===== src/rtl/padout_strobe_pkg.sv =====
// ---------------------------------------------------------------------------
// padout_strobe_pkg
//
// Shared definitions for the strobed pad output port:
//   - 3-bit FSM state encoding for the transfer sequencer
//   - CNT_W, the width of the shared SETUP/STROBE/WAIT_ACK down-counter
//   - cnt_load(), which converts a cycle count into a counter preload value
//
// No ports; imported by padout_strobe_port and padout_fifo.
// ---------------------------------------------------------------------------
package padout_strobe_pkg;

  localparam int CNT_W = 8;

  localparam logic [2:0] ST_IDLE_ENC     = 3'd0;
  localparam logic [2:0] ST_SETUP_ENC    = 3'd1;
  localparam logic [2:0] ST_STROBE_ENC   = 3'd2;
  localparam logic [2:0] ST_WAIT_ACK_ENC = 3'd3;
  localparam logic [2:0] ST_HOLD_ENC     = 3'd4;

  typedef enum logic [2:0] {
    ST_IDLE     = ST_IDLE_ENC,
    ST_SETUP    = ST_SETUP_ENC,
    ST_STROBE   = ST_STROBE_ENC,
    ST_WAIT_ACK = ST_WAIT_ACK_ENC,
    ST_HOLD     = ST_HOLD_ENC
  } state_t;

  // The counter counts down to zero and the phase ends on the cycle it reads
  // zero, so a phase lasting n cycles is preloaded with n-1.
  function automatic logic [CNT_W-1:0] cnt_load(input int cycles);
    return CNT_W'(cycles - 1);
  endfunction

endpackage


===== src/rtl/padout_fifo.sv =====
// ---------------------------------------------------------------------------
// padout_fifo
//
// Small synchronous FIFO that buffers core words ahead of the pad sequencer.
// Read data is the current head (first-word fall-through), so the consumer
// can capture it in the same cycle it pops.
//
// Parameters:
//   M, N   : data MSB / LSB index, width W = M-N+1
//   DEPTH  : number of entries, power of 2, >= 2
//
// Ports:
//   clk    : clock, rising edge
//   rst_n  : asynchronous active-low reset, empties the FIFO
//   push   : write wdata at the tail (ignored when full)
//   pop    : drop the head entry (ignored when empty)
//   wdata  : word to write
//   rdata  : current head word
//   count  : number of stored entries, 0..DEPTH
// ---------------------------------------------------------------------------
module padout_fifo
  import padout_strobe_pkg::*;
#(
  parameter int M     = 7,
  parameter int N     = 0,
  parameter int DEPTH = 4
) (
  input  logic                     clk,
  input  logic                     rst_n,
  input  logic                     push,
  input  logic                     pop,
  input  logic [M:N]               wdata,
  output logic [M:N]               rdata,
  output logic [$clog2(DEPTH):0]   count
);

  localparam int AW = $clog2(DEPTH);

  logic [M:N]    mem [DEPTH];
  logic [AW-1:0] wr_ptr;
  logic [AW-1:0] rd_ptr;
  logic          full;
  logic          empty;
  logic          push_ok;
  logic          pop_ok;

  // A full FIFO refuses a push even when a pop frees a slot in the same
  // cycle; this keeps WREADY a pure function of the count.
  assign full    = (count == (AW+1)'(DEPTH));
  assign empty   = (count == '0);
  assign push_ok = push && !full;
  assign pop_ok  = pop && !empty;
  assign rdata   = mem[rd_ptr];

  // Storage carries no reset; stale contents are unreachable once the
  // pointers and count are cleared.
  always_ff @(posedge clk) begin
    if (push_ok) begin
      mem[wr_ptr] <= wdata;
    end
  end

  // Pointers wrap naturally because DEPTH is a power of two.
  always_ff @(posedge clk or negedge rst_n) begin
    if (!rst_n) begin
      wr_ptr <= '0;
      rd_ptr <= '0;
      count  <= '0;
    end else begin
      if (push_ok) begin
        wr_ptr <= wr_ptr + AW'(1);
      end
      if (pop_ok) begin
        rd_ptr <= rd_ptr + AW'(1);
      end
      case ({push_ok, pop_ok})
        2'b10:   count <= count + (AW+1)'(1);
        2'b01:   count <= count - (AW+1)'(1);
        default: count <= count;
      endcase
    end
  end

endmodule


===== src/rtl/padout_strobe_port.sv =====
// ---------------------------------------------------------------------------
// padout_strobe_port
//
// Strobed parallel output port feeding the padout_n IN0 inputs. Words from
// the core are buffered in padout_fifo, then each word is driven on OUT_DATA,
// held for SETUP_CYC cycles, framed by a PULSE_CYC-wide OUT_STB pulse, and
// followed by a wait for a rising edge on the asynchronous ACK_IN. A missing
// acknowledge within TMO_CYC cycles drops the word and sets the sticky ERR.
//
// Parameters:
//   M, N       : data MSB / LSB index
//   DEPTH      : FIFO entries, power of 2, >= 2
//   SETUP_CYC  : data-stable cycles before the strobe rises, >= 1
//   PULSE_CYC  : strobe high cycles, >= 1
//   TMO_CYC    : acknowledge timeout in cycles, 1..255
//
// Ports:
//   CLK      : clock, rising edge
//   RST_N    : asynchronous active-low reset
//   WDATA    : word from core
//   WVALID   : WDATA valid
//   WREADY   : FIFO can accept a word
//   OUT_DATA : registered data to pad
//   OUT_STB  : registered strobe to pad
//   ACK_IN   : acknowledge from input pad, asynchronous
//   BUSY     : FIFO non-empty or sequencer active
//   ERR      : sticky acknowledge-timeout flag
//   ERR_CLR  : synchronous clear of ERR
// ---------------------------------------------------------------------------
module padout_strobe_port
  import padout_strobe_pkg::*;
#(
  parameter int M         = 7,
  parameter int N         = 0,
  parameter int DEPTH     = 4,
  parameter int SETUP_CYC = 2,
  parameter int PULSE_CYC = 2,
  parameter int TMO_CYC   = 255
) (
  input  logic       CLK,
  input  logic       RST_N,
  input  logic [M:N] WDATA,
  input  logic       WVALID,
  output logic       WREADY,
  output logic [M:N] OUT_DATA,
  output logic       OUT_STB,
  input  logic       ACK_IN,
  output logic       BUSY,
  output logic       ERR,
  input  logic       ERR_CLR
);

  localparam int AW = $clog2(DEPTH);

  localparam logic [CNT_W-1:0] SETUP_LOAD = cnt_load(SETUP_CYC);
  localparam logic [CNT_W-1:0] PULSE_LOAD = cnt_load(PULSE_CYC);
  localparam logic [CNT_W-1:0] TMO_LOAD   = cnt_load(TMO_CYC);

  state_t           state;
  logic [CNT_W-1:0] cnt;

  logic [AW:0]      fifo_count;
  logic [M:N]       fifo_rdata;
  logic             fifo_push;
  logic             fifo_pop;

  logic             ack_meta;
  logic             ack_s;
  logic             ack_d;
  logic             ack_rise;

  assign WREADY    = (fifo_count < (AW+1)'(DEPTH));
  assign fifo_push = WVALID && WREADY;
  assign fifo_pop  = (state == ST_IDLE) && (fifo_count != '0);
  assign BUSY      = (state != ST_IDLE) || (fifo_count != '0);

  padout_fifo #(
    .M     (M),
    .N     (N),
    .DEPTH (DEPTH)
  ) u_fifo (
    .clk   (CLK),
    .rst_n (RST_N),
    .push  (fifo_push),
    .pop   (fifo_pop),
    .wdata (WDATA),
    .rdata (fifo_rdata),
    .count (fifo_count)
  );

  // Two-flop synchroniser for the pad acknowledge, plus one more stage so a
  // level held high from an earlier transfer never reads as a fresh edge.
  always_ff @(posedge CLK or negedge RST_N) begin
    if (!RST_N) begin
      ack_meta <= 1'b0;
      ack_s    <= 1'b0;
      ack_d    <= 1'b0;
    end else begin
      ack_meta <= ACK_IN;
      ack_s    <= ack_meta;
      ack_d    <= ack_s;
    end
  end

  assign ack_rise = ack_s && !ack_d;

  // Transfer sequencer. One down-counter is reused for the setup, strobe and
  // acknowledge-timeout phases. ERR_CLR is applied first so that a timeout
  // in the same cycle overrides it and the flag stays set.
  always_ff @(posedge CLK or negedge RST_N) begin
    if (!RST_N) begin
      state    <= ST_IDLE;
      cnt      <= '0;
      OUT_DATA <= '0;
      OUT_STB  <= 1'b0;
      ERR      <= 1'b0;
    end else begin
      if (ERR_CLR) begin
        ERR <= 1'b0;
      end
      case (state)
        ST_IDLE: begin
          if (fifo_pop) begin
            OUT_DATA <= fifo_rdata;
            cnt      <= SETUP_LOAD;
            state    <= ST_SETUP;
          end
        end
        ST_SETUP: begin
          if (cnt == '0) begin
            OUT_STB <= 1'b1;
            cnt     <= PULSE_LOAD;
            state   <= ST_STROBE;
          end else begin
            cnt <= cnt - CNT_W'(1);
          end
        end
        ST_STROBE: begin
          if (cnt == '0) begin
            OUT_STB <= 1'b0;
            cnt     <= TMO_LOAD;
            state   <= ST_WAIT_ACK;
          end else begin
            cnt <= cnt - CNT_W'(1);
          end
        end
        ST_WAIT_ACK: begin
          if (ack_rise) begin
            state <= ST_HOLD;
          end else if (cnt == '0) begin
            ERR   <= 1'b1;
            state <= ST_IDLE;
          end else begin
            cnt <= cnt - CNT_W'(1);
          end
        end
        ST_HOLD: begin
          state <= ST_IDLE;
        end
        default: begin
          OUT_STB <= 1'b0;
          state   <= ST_IDLE;
        end
      endcase
    end
  end

endmodule


===== config.mk =====
export PLATFORM = asap7
export DESIGN_NAME = padout_strobe_port
export DESIGN_NICKNAME = d
export VERILOG_FILES = /design/src/rtl/padout_strobe_pkg.sv /design/src/rtl/padout_fifo.sv /design/src/rtl/padout_strobe_port.sv
export SDC_FILE = /design/constraint.sdc
export NUM_CORES = 1
export LEC_CHECK = 0
export ABC_AREA = 1
export ABC_CLOCK_PERIOD_IN_PS = 190
export BUFFER_PORTS_ARGS = -buffer_cell BUFx2_ASAP7_75t_R
export CORE_UTILIZATION = 55
export CORNER = BC
export CTS_CLUSTER_SIZE = 25
export DETAILED_ROUTE_END_ITERATION = 10
export PLACE_DENSITY = 0.78
export SLEW_MARGIN = 20
export SYNTH_ARGS = -nofsm -noshare
export SYNTH_HDL_FRONTEND = slang
export SYNTH_SLANG_ARGS = --single-unit

===== constraint.sdc =====
# times in ps, capacitances in fF
create_clock -name CLK -period 190 [get_ports CLK]
set_input_delay 28.5 -clock CLK [delete_from_list [all_inputs] [get_ports CLK]]
set_output_delay 28.5 -clock CLK [all_outputs]
set_load 2 [all_outputs]

==> results of run 1 <==
-- cell families after synthesis --
logic type | count (synthesis)
buffers and inverters | 66
other | 1
AND/OR/NAND/NOR | 117
flip-flops | 63
XOR/XNOR | 10
AO/OA/AOI/OAI | 103
-- final timing paths --
check / start / to / slack, ps / cells past startpoint
hold reg to reg: ack_meta / ack_s / 31 / 1
setup / recovery: state[2] / BUSY / 3 / 4
max in group asynchronous: RST_N / OUT_DATA[3] / 161 / 2
setup reg to reg: state[0] / u_fifo.count[0] / 4 / 6
hold / removal: ACK_IN / ack_meta / 2 / 3
min in group asynchronous: RST_N / cnt[3] / 6 / 2
-- cell type report --
cell class | instances | area, µm²
inverter | 54 | 2.43
tie | 31 | 1.36
tap | 68 | 1.98
sequential | 63 | 21.1
fill | 439 | 27.4
multi-input combinational | 230 | 23.8
timing repair buffer | 64 | 5.19
clock buffer | 13 | 1.76
clock inverter | 3 | 0.233
-- what timing repair did --
item                                    CTS  global route
pin swaps                                 2             2
endpoints found under the setup margin    1             9
setup buffers                             7             4
resized for setup                         4             3
hold buffers                             13             0
gates cloned                              0             0
hold endpoints to repair                 65             0
-- cells in the mapped netlist --
cell         instances
OA21x2              32
NOR3x1               1
OAI22x1              2
OAI21x1             32
OR2x2                1
BUFx3                3
NAND3x1              2
NOR2x1              34
NAND2x2              7
XOR2x2               8
AOI21x1              7
INVx2                2
OR3x1                1
AND2x4               1
TIEHIx1              1
XNOR2x2              2
NAND2x1             57
DFFASRHQNx1         31
BUFx6f               2
BUFx2                7
INVx1               51
AND2x2               4
INVx4                1
AND3x1               5
NOR2x2               4
DFFHQNx1            32
AO21x1              30
-- state kept, by name (all words and copies together) (netlist names) --
name / flops
ack_meta: 1
ack_d: 1
u_fifo.rd_ptr: 2
ERR: 1
OUT_STB: 1
u_fifo.wr_ptr: 2
ack_s: 1
u_fifo.count: 3
cnt: 8
u_fifo.mem: 32
OUT_DATA: 8
state: 3
-- metal layers --
layer | track usage, % | vias to the layer above | wire length [µm]
M7 | 0 | - | 0
M6 | 0 | 0 | 0
M5 | 2.81 | 0 | 23
M4 | 1.82 | 22 | 49
M3 | 16.4 | 113 | 382
M2 | 16.9 | 1678 | 287
M1 | - | 1285 | -
-- critical path: stages, from the launching register on --
cell	delay, ps
DFFASRHQNx1	49
BUFx3	18
AND3x4	22
NAND2x2	9
BUFx3	15
-- power groups by stage --
stage               Combinational, mW  Sequential (mW)  Clock (mW)
detailed placement               1.81             1.06           0
global route                     2.01             1.05       0.449
finish                           1.91             1.04       0.433
floorplan                        1.59             1.06           0
global placement                 1.79             1.06           0
CTS                              1.87             1.04       0.436
==> flow_summary.yaml, run 1 <==
clocking:
  cts_tree: "built"
  clock-sinks: 63
  clk_latency_ps: 46
  cts_buffer_depth: 2
  htreeDepth: 3
  clk_pin_slew_ps: 27
  cts-root-buf: "BUFx2"
  numCtsBuffers: 9
grt:
  grt_pass1_vias: 2965
  grt_pass1_wl_mm: 1.29
  grtUsageTotal_pct: 7.77
  grt_max_degree: 34
  globalRoute.totalOverflow: 0
placement:
  placed_cells: 486
  placed_area_um2: 53.6
  gp_congestion: 0.553
  dp_hpwl_um: 526
  portBuffers: 24
  place_ws_ps: 4.96
worst_hold_path:
  min-delay-path-class: "in2reg"
floorplan:
  fp.dieW_um: 11.4
  initial_core_util_pct: 56.4
  die_y_um: 11.4
  dieArea_um2: 129
  core_area_um2: 85.3
  num_rows: 34
  io_pins: 25
sta:
  finalSetupTns_ps: 0
  period_minus_slack_ps: 187
  rsz0062_at_grt: "true"
  worst_slew_pin_slew_ps: 98.5
  fin_ws_ps: 2.83
  setup_viol: 0
  max_freq_mhz: 5340
  max_slew_margin_pct: 69.2
  hold_viol_final: 0
  finalCritPeriodShare_pct: 98.5
  slew_violations: 0
  finClkSkew_ps: 4.62
  whs_ps: 2.35
synthesis:
  synth-simple-area-share_pct: 23.2
  synth_top_cell_area_share_pct: 24.4
  yosys_warnings: 1
  syn_avg_cell_area_um2: 0.134
  synth_compound_area_share_pct: 22.3
  synth_comb_area_leader: "simple AND/OR/NAND/NOR gates"
  synth_area_um2: 48.1
  synthAdderAreaFrac_pct: 0
  ys_ff_latch: 63
  synthTopCellsByArea: "DFFASRHQNx1, DFFHQNx1, NAND2x1, OAI21x1, OA21x2"
  netlist_instances: 360
  yosys.area.top_type: "DFFASRHQNx1"
  yosysUniqueCellTypes: 27
  synth_xor_area_share_pct: 3.33
  synth.yosys.seq_area_share_pct: 43.8
setup_path:
  required_ps: 162
  crit_path_max_fanout: 2
  cp-end-kind: "output port"
  start_kind: "flop"
  path_class: "reg2out"
  worstPathArrival_ps: 159
route:
  dr_total_vias: 3098
  drc_errors: 0
  first_pass_iters: 4
  drt_iter0_markers: 40
  antenna_left: 0
  wl_per_cell_um: 1.41
  wirelength_um: 743
  vias_per_cell: 5.89
power_and_ir_drop:
  p_total_mw: 3.38
  powerDensity_nw_per_um2: 58400
  p_leak_nw: 32.4
  clkPwrFrac_pct: 12.8
  p_int_mw: 2.01
  switchingPower_mw: 1.38
  seqPwrFrac_pct: 30.6
  combPwrFrac_pct: 56.6
  ir_drop_v: 0.0141
  switching_share_pct: 40.7
final_layout:
  fin_util_pct: 67.9
  synthToLayoutAreaGrowth_pct: 20.3
  layout_common_cells: "NAND2x1, INVx1, BUFx2, NOR2x1"
  fin_cells: 526
  drive_gt1_share_pct: 32.1
  stdcell_area_um2: 57.9
  antennaDiodeCount: 0
  mostFrequentLayoutCell: "NAND2x1"
  nets: 466
run:
  cap_violations: 0
run_status:
  status: "complete, no violations"
(Power assumes the default switching activity.)
==> run 2, diff against run 1 <==
--- a/config.mk
+++ b/config.mk
@@ -16,4 +16,6 @@
 export SLEW_MARGIN = 20
 export SYNTH_ARGS = -nofsm -noshare
 export SYNTH_HDL_FRONTEND = slang
+export SYNTH_HIERARCHICAL = 1
+export SYNTH_MINIMUM_KEEP_SIZE = 0
 export SYNTH_SLANG_ARGS = --single-unit
==> run 2 against run 1 <==
  * The run now ends with setup timing unresolved
  * Die area increased by 4.7%
  * Total power increased by 1.3%
  * Cell count increased by 7.2%
  * Clock-buffer cell count unchanged
  * Register-to-register slack got worse by 6 ps
  * Sequential share of layout area decreased by 1.9 points
  * Global-route usage decreased by 0.30 points
  * Setup slack got worse by 6.2 ps
  * Largest cell class unchanged
  * Largest power group unchanged
==> flow_summary.yaml, run 2 <==
worst_hold_path:
  whs_path_depth: 3
  min_from: "WDATA[7]"
  min-delay-path-class: "in2reg"
  holdPathEnd: "u_fifo/mem[0][7]"
final_layout:
  mostFrequentLayoutCell: "INVx1"
  drive_gt1_share_pct: 27.9
  antennaDiodeCount: 0
  nets: 502
  reg_top3: "u_fifo/mem (32), OUT_DATA (8), cnt (8)"
  largest_reg_flops: 32
  layout_common_cells: "INVx1, NAND2x1, OAI21x1, AO21x1, BUFx2"
  fin_util_pct: 67.7
  synthToLayoutAreaGrowth_pct: 20.1
  top_register: "u_fifo/mem"
synthesis:
  synth.yosys.seq_area_share_pct: 41.4
  ys_ff_latch: 63
  synth_flop_cell: "DFFHQNx1"
  synth_most_common_cell: "INVx1"
  yosys.area.top_type: "DFFASRHQNx1"
  yosysUniqueCellTypes: 28
  syn_avg_cell_area_um2: 0.132
  yosys_warnings: 33
  synthTopCellsByArea: "DFFASRHQNx1, DFFHQNx1, OAI21x1, NAND2x1, AO21x1"
  netlist_instances: 387
  synthArstFlopShare_pct: 49.2
  synth_top_cell_area_share_pct: 23.1
  synth_common_cells: "INVx1, NAND2x1, OAI21x1"
  synth_area_um2: 50.9
route:
  antenna_left: 0
  drc_errors: 0
  vias_per_cell: 5.76
  dr_total_vias: 3250
  first_pass_iters: 3
  wirelength_um: 790
  drt_iter0_markers: 37
  wl_per_cell_um: 1.40
floorplan:
  core_area_um2: 90.3
  io_pins: 25
  initial_core_util_pct: 56.4
  fp.dieW_um: 11.6
  dieArea_um2: 135
  die_y_um: 11.6
  num_rows: 35
power_and_ir_drop:
  powerDensity_nw_per_um2: 56100
  ir_drop_v: 0.0138
  p_leak_nw: 33.8
setup_path:
  rr_worst_depth: 10
  r2r-start: "u_fifo/count[2]"
  start_kind: "flop"
  r2r_slack_ps: -2
  required_ps: 162
  path_class: "reg2out"
  worstPathArrival_ps: 165
  cp-end-kind: "output port"
  crit_path_max_fanout: 2
  rr_endpoint: "u_fifo/count[0]"
grt:
  grtUsageTotal_pct: 7.47
  grt_pass1_wl_mm: 1.34
  m2_usage_pct: 16.8
  grt.busiest_layer: "M2"
  m4_usage_pct: 2.28
  grt_max_degree: 32
  globalRoute.totalOverflow: 0
  grt_use_m3_pct: 15.3
  grt_pass1_vias: 3157
run_status:
  violations: "setup timing"
  status: "finished, violations left"
sta:
  hold_viol_final: 0
  worst_slew_pin_slew_ps: 107
  max_freq_mhz: 5170
  finalSetupTns_ps: -5.66
  finalCritPeriodShare_pct: 102
  period_minus_slack_ps: 193
  fin_ws_ps: -3.36
  setup_viol: 2
  slew_violations: 0
  finClkSkew_ps: 5.32
  rsz0062_at_grt: "true"
  max_slew_margin_pct: 66.6
placement:
  gp_congestion: 0.505
  dp_hpwl_um: 573
  portBuffers: 24
  place_ws_ps: 1.76
clocking:
  cts_tree: "built"
  clk_pin_slew_ps: 27
  clk_latency_ps: 47
  cts-root-buf: "BUFx2"
  numCtsBuffers: 9
  clock-sinks: 63
  cts_buffer_depth: 2
  htreeDepth: 3
run:
  cap_violations: 0
==> run 2: routing by layer <==
layer	part of all wire [%]	vias to the layer above	wire length [µm]
M2	40	1742	314
M4	6.8	21	54
M3	51	122	402
M1	-	1365	-
M6	0	0	0
M5	2.3	0	18
M7	0	-	0
==> run 2: cell families (layout without fill, tap and decap cells) <==
group                  Yosys count  after routing  synth area share [%]
AND/OR/NAND/NOR                112            113                  22.7
other                            2             31                 0.172
AO/OA/AOI/OAI                  110            110                  22.9
XOR/XNOR                         9              9                  2.84
flip-flops                      63             63                  41.4
buffers and inverters           91            168                  10.1
==> run 2: report_power, final <==
part / internal (mW) / total, mW / switching, mW
Sequential: 0.845 / 0.997 / 0.152
Combinational: 0.891 / 2.00 / 1.11
Clock: 0.230 / 0.427 / 0.196
==> run 2: cell type report <==
| type | instances | area [µm²] |
|---|---|---|
| sequential | 63 | 21.1 |
| inverter | 81 | 3.73 |
| timing repair buffer | 71 | 6.08 |
| fill | 491 | 29.2 |
| multi-input combinational | 232 | 24.9 |
| clock inverter | 3 | 0.233 |
| clock buffer | 13 | 1.72 |
| tie | 31 | 1.36 |
| tap | 70 | 2.04 |
==> run 2: critical path, cell delays in order (launching register included) <==
cell         delay [ps]
DFFASRHQNx1          48
INVx2                10
BUFx6f               14
NOR3x2                9
INVx2                 9
NOR2x2                9
INVx2                 7
BUFx3                13
==> run 2: timing repair <==
action / 4_1_cts / 5_1_grt
gates resized for setup: 4 / 2
endpoints found under the setup margin: 2 / 20
hold buffers: 4 / 1
hold endpoints to repair: 30 / 1
setup buffers: 7 / 9
gates cloned: 0 / 2
pin swaps: 1 / 4
==> run 2: worst max path at each step <==
| stage | start | slack, ps | to | cells past startpoint |
|---|---|---|---|---|
| 2_1_floorplan | u_fifo/count[2] | -35 | u_fifo/count[0] | 9 |
| 3_5_place_dp | u_fifo/count[1] | 2 | u_fifo/count[0] | 8 |
| 5_1_grt | u_fifo/count[2] | -11 | BUSY | 7 |
| 3_3_place_gp | u_fifo/count[1] | 6 | u_fifo/count[0] | 8 |
| 6_report | u_fifo/count[2] | -3 | BUSY | 7 |
| 4_1_cts | u_fifo/count[2] | -5 | BUSY | 7 |
==> run 2: metrics by stage <==
step | cells | instance area [µm²] | total power [mW] | hold WS, ps
floorplan | 416 | 52.4 | 2.65 | 11.6
global placement | 525 | 57.1 | 2.89 | 29.6
detailed placement | 525 | 57.1 | 2.91 | 29.6
CTS | 552 | 60.1 | 3.38 | 0.474
global route | 564 | 61.1 | 3.55 | 1.47
finish | 564 | 61.1 | 3.43 | 1.88
==> run 3, diff against run 2 <==
--- a/config.mk
+++ b/config.mk
@@ -5,14 +5,14 @@
 export SDC_FILE = /design/constraint.sdc
 export NUM_CORES = 1
 export LEC_CHECK = 0
-export ABC_AREA = 1
+export ABC_AREA = 0
 export ABC_CLOCK_PERIOD_IN_PS = 190
 export BUFFER_PORTS_ARGS = -buffer_cell BUFx2_ASAP7_75t_R
-export CORE_UTILIZATION = 55
+export CORE_UTILIZATION = 54
 export CORNER = BC
 export CTS_CLUSTER_SIZE = 25
 export DETAILED_ROUTE_END_ITERATION = 10
-export PLACE_DENSITY = 0.78
+export PLACE_DENSITY = 0.77
 export SLEW_MARGIN = 20
 export SYNTH_ARGS = -nofsm -noshare
 export SYNTH_HDL_FRONTEND = slang
==> constraint.sdc (replaced) <==
# times in ps, capacitances in fF
create_clock -name CLK -period 190 [get_ports CLK]
set_input_delay 28.5 -clock CLK [delete_from_list [all_inputs] [get_ports CLK]]
set_output_delay 28.5 -clock CLK [all_outputs]
set_load 0.5 [all_outputs]
==> run 3 against run 2 <==
  * The run still ends with setup timing unresolved
  * Maximum frequency decreased by 8.0%
  * Setup slack got worse by 17 ps
  * Non-clock buffer count increased by 5
  * Cell count decreased by 10%
  * Worst hold slack improved by 1.9 ps
  * First-iteration DRC count increased by 130%
  * Core utilization increased by 0.34 points
  * Flip-flop and latch count unchanged
  * Clock power decreased by 34%
==> flow_summary.yaml, run 3 <==
floorplan:
  num_rows: 33
  core_area_um2: 81.8
  io_pins: 25
  initial_core_util_pct: 56.4
  fp.dieW_um: 11.2
  dieArea_um2: 126
  die_y_um: 11.2
placement:
  portBuffers: 24
  dp_hpwl_um: 539
  gp_congestion: 0.563
  placed_cells: 473
grt:
  grt_pass1_vias: 2960
  globalRoute.totalOverflow: 0
  grt_use_m3_pct: 15.2
  grt.busiest_layer: "M2"
  m4_usage_pct: 2.03
  grtUsageTotal_pct: 7.80
  grt_max_degree: 32
  m2_usage_pct: 18.0
  grt_pass1_wl_mm: 1.28
worst_hold_path:
  whs_path_depth: 3
  min_from: "ACK_IN"
  holdPathEnd: "ack_meta"
  min-delay-path-class: "in2reg"
route:
  wirelength_um: 762
  antenna_left: 0
  first_pass_iters: 3
  drc_errors: 0
  vias_per_cell: 6.20
  dr_total_vias: 3129
  drt_iter0_markers: 86
  wl_per_cell_um: 1.51
sta:
  max_slew_margin_pct: 66.5
  period_minus_slack_ps: 210
  finalCritPeriodShare_pct: 111
  worst_slew_pin_slew_ps: 107
  finClkSkew_ps: 4.75
  whs_ps: 3.82
  rsz0062_at_grt: "true"
  slew_violations: 0
  max_freq_mhz: 4760
  setup_viol: 18
  fin_ws_ps: -20.3
  hold_viol_final: 0
setup_path:
  crit_path_max_fanout: 2
  rr_worst_depth: 7
  cp_slowest_cell: "DFFASRHQNx1"
  cp_slowest_stage_delay_ps: 53
  path_class: "reg2out"
  worstPathCellList: "INVx4 > OR3x1 > OR4x2 > BUFx3 > BUFx3"
  r2r_slack_ps: -15
  start_kind: "flop"
  worstPathArrival_ps: 182
  r2r-start: "u_fifo/count[2]"
  rr_endpoint: "cnt[0]"
  required_ps: 162
  critPathMostFrequentCell: "BUFx3"
  cp-end-kind: "output port"
final_layout:
  mostFrequentLayoutCell: "BUFx2"
  nets: 447
  antennaDiodeCount: 0
  reg_top3: "u_fifo/mem (32), OUT_DATA (8), cnt (8)"
  layout_common_cells: "BUFx2, INVx1, AO21x1, NAND2x1"
  drive_gt1_share_pct: 39.6
  largest_reg_flops: 32
  fin_cells: 505
  synthToLayoutAreaGrowth_pct: 20.5
  top_register: "u_fifo/mem"
power_and_ir_drop:
  ir_drop_v: 0.0156
  powerDensity_nw_per_um2: 55000
  p_leak_nw: 31.4
clocking:
  cts_tree: "built"
  htreeDepth: 3
  cts-root-buf: "BUFx2"
  clock-sinks: 63
  clk_pin_slew_ps: 23
  numCtsBuffers: 9
  clk_latency_ps: 45
  cts_buffer_depth: 2
run:
  cap_violations: 0
synthesis:
  yosys.area.top_type: "DFFASRHQNx1"
  synth.yosys.seq_area_share_pct: 45.7
  synthTopCellsByArea: "DFFASRHQNx1, DFFHQNx1, NAND2x1, OA21x2, AO21x1"
  yosysUniqueCellTypes: 39
  netlist_instances: 337
  syn_avg_cell_area_um2: 0.137
  synth_top_cell_area_share_pct: 25.5
  synthArstFlopShare_pct: 49.2
  ys_ff_latch: 63
  synth_area_um2: 46.2
  synth_common_cells: "INVx1, NAND2x1, AO21x1"
  synth_most_common_cell: "INVx1"
  yosys_warnings: 33
  synth_flop_cell: "DFFHQNx1"
run_status:
  violations: "setup timing"
  status: "finished, violations left"
## run 3: critical path: cells and delay by family, from the launching register on
family / cells / cell delay, ps
simple gates: 2 / 51
flops: 1 / 53
buf+inv: 3 / 33
## run 3: per-layer routing
layer,routed length (µm),vias up
M1,-,1279
M2,317,1709
M3,369,116
M4,52,25
M5,23,0
M6,0,0
M7,0,-
## run 3: power breakdown
part	switching (mW)	internal, mW	total, mW
logic	0.765	0.967	1.73
clock network	0.183	0.0997	0.283
registers	0.184	0.862	1.05
## run 3: cell families after synthesis
logic type | Yosys count | share of synthesized area [%]
buffers and inverters | 66 | 9.22
other | 2 | 0.190
AND/OR/NAND/NOR | 96 | 19.0
XOR/XNOR | 5 | 1.74
AO/OA/AOI/OAI | 105 | 24.2
flip-flops | 63 | 45.7
## run 3: how the worst max path moves through the flow
| stage | start | to | depth (start not counted) |
|---|---|---|---|
| finish | u_fifo/count[2] | BUSY | 5 |
| global route | u_fifo/count[2] | BUSY | 5 |
| CTS | u_fifo/count[2] | BUSY | 5 |
| detailed placement | u_fifo/count[2] | cnt[6] | 7 |
| global placement | u_fifo/count[2] | cnt[6] | 7 |
| floorplan | u_fifo/count[1] | cnt[0] | 7 |
## run 3: cell type report
class / count / area (µm²)
fillers: 439 / 26.2
well taps: 66 / 1.92
flip-flops and latches: 63 / 21.1
repair buffers: 76 / 6.71
clock inverters: 4 / 0.292
multi-input cells: 206 / 21.2
inverters: 47 / 2.20
clock buffers: 12 / 0.919
tie cells: 31 / 1.36
## run 3: per-stage QoR
stage	worst slack (ps)	total power, mW	util, %	setup TNS, ps	area, µm²
finish	-20.3	3.06	68.0	-107	55.6
CTS	-21.1	3.02	67.1	-87.3	54.9
floorplan	-29.5	2.48	-	-247	48.0
global placement	-5.98	2.70	64.4	-26.8	52.7
detailed placement	-7.47	2.72	64.4	-39.0	52.7
global route	-26.0	3.17	68.0	-178	55.6
## run 3: what timing repair did
action	4_1_cts	5_1_grt
resized for setup	4	7
setup endpoints to repair	11	26
cloned	0	1
setup buffers	0	3
hold buffers	12	0
pin swaps	3	0
endpoints found under the hold margin	44	0
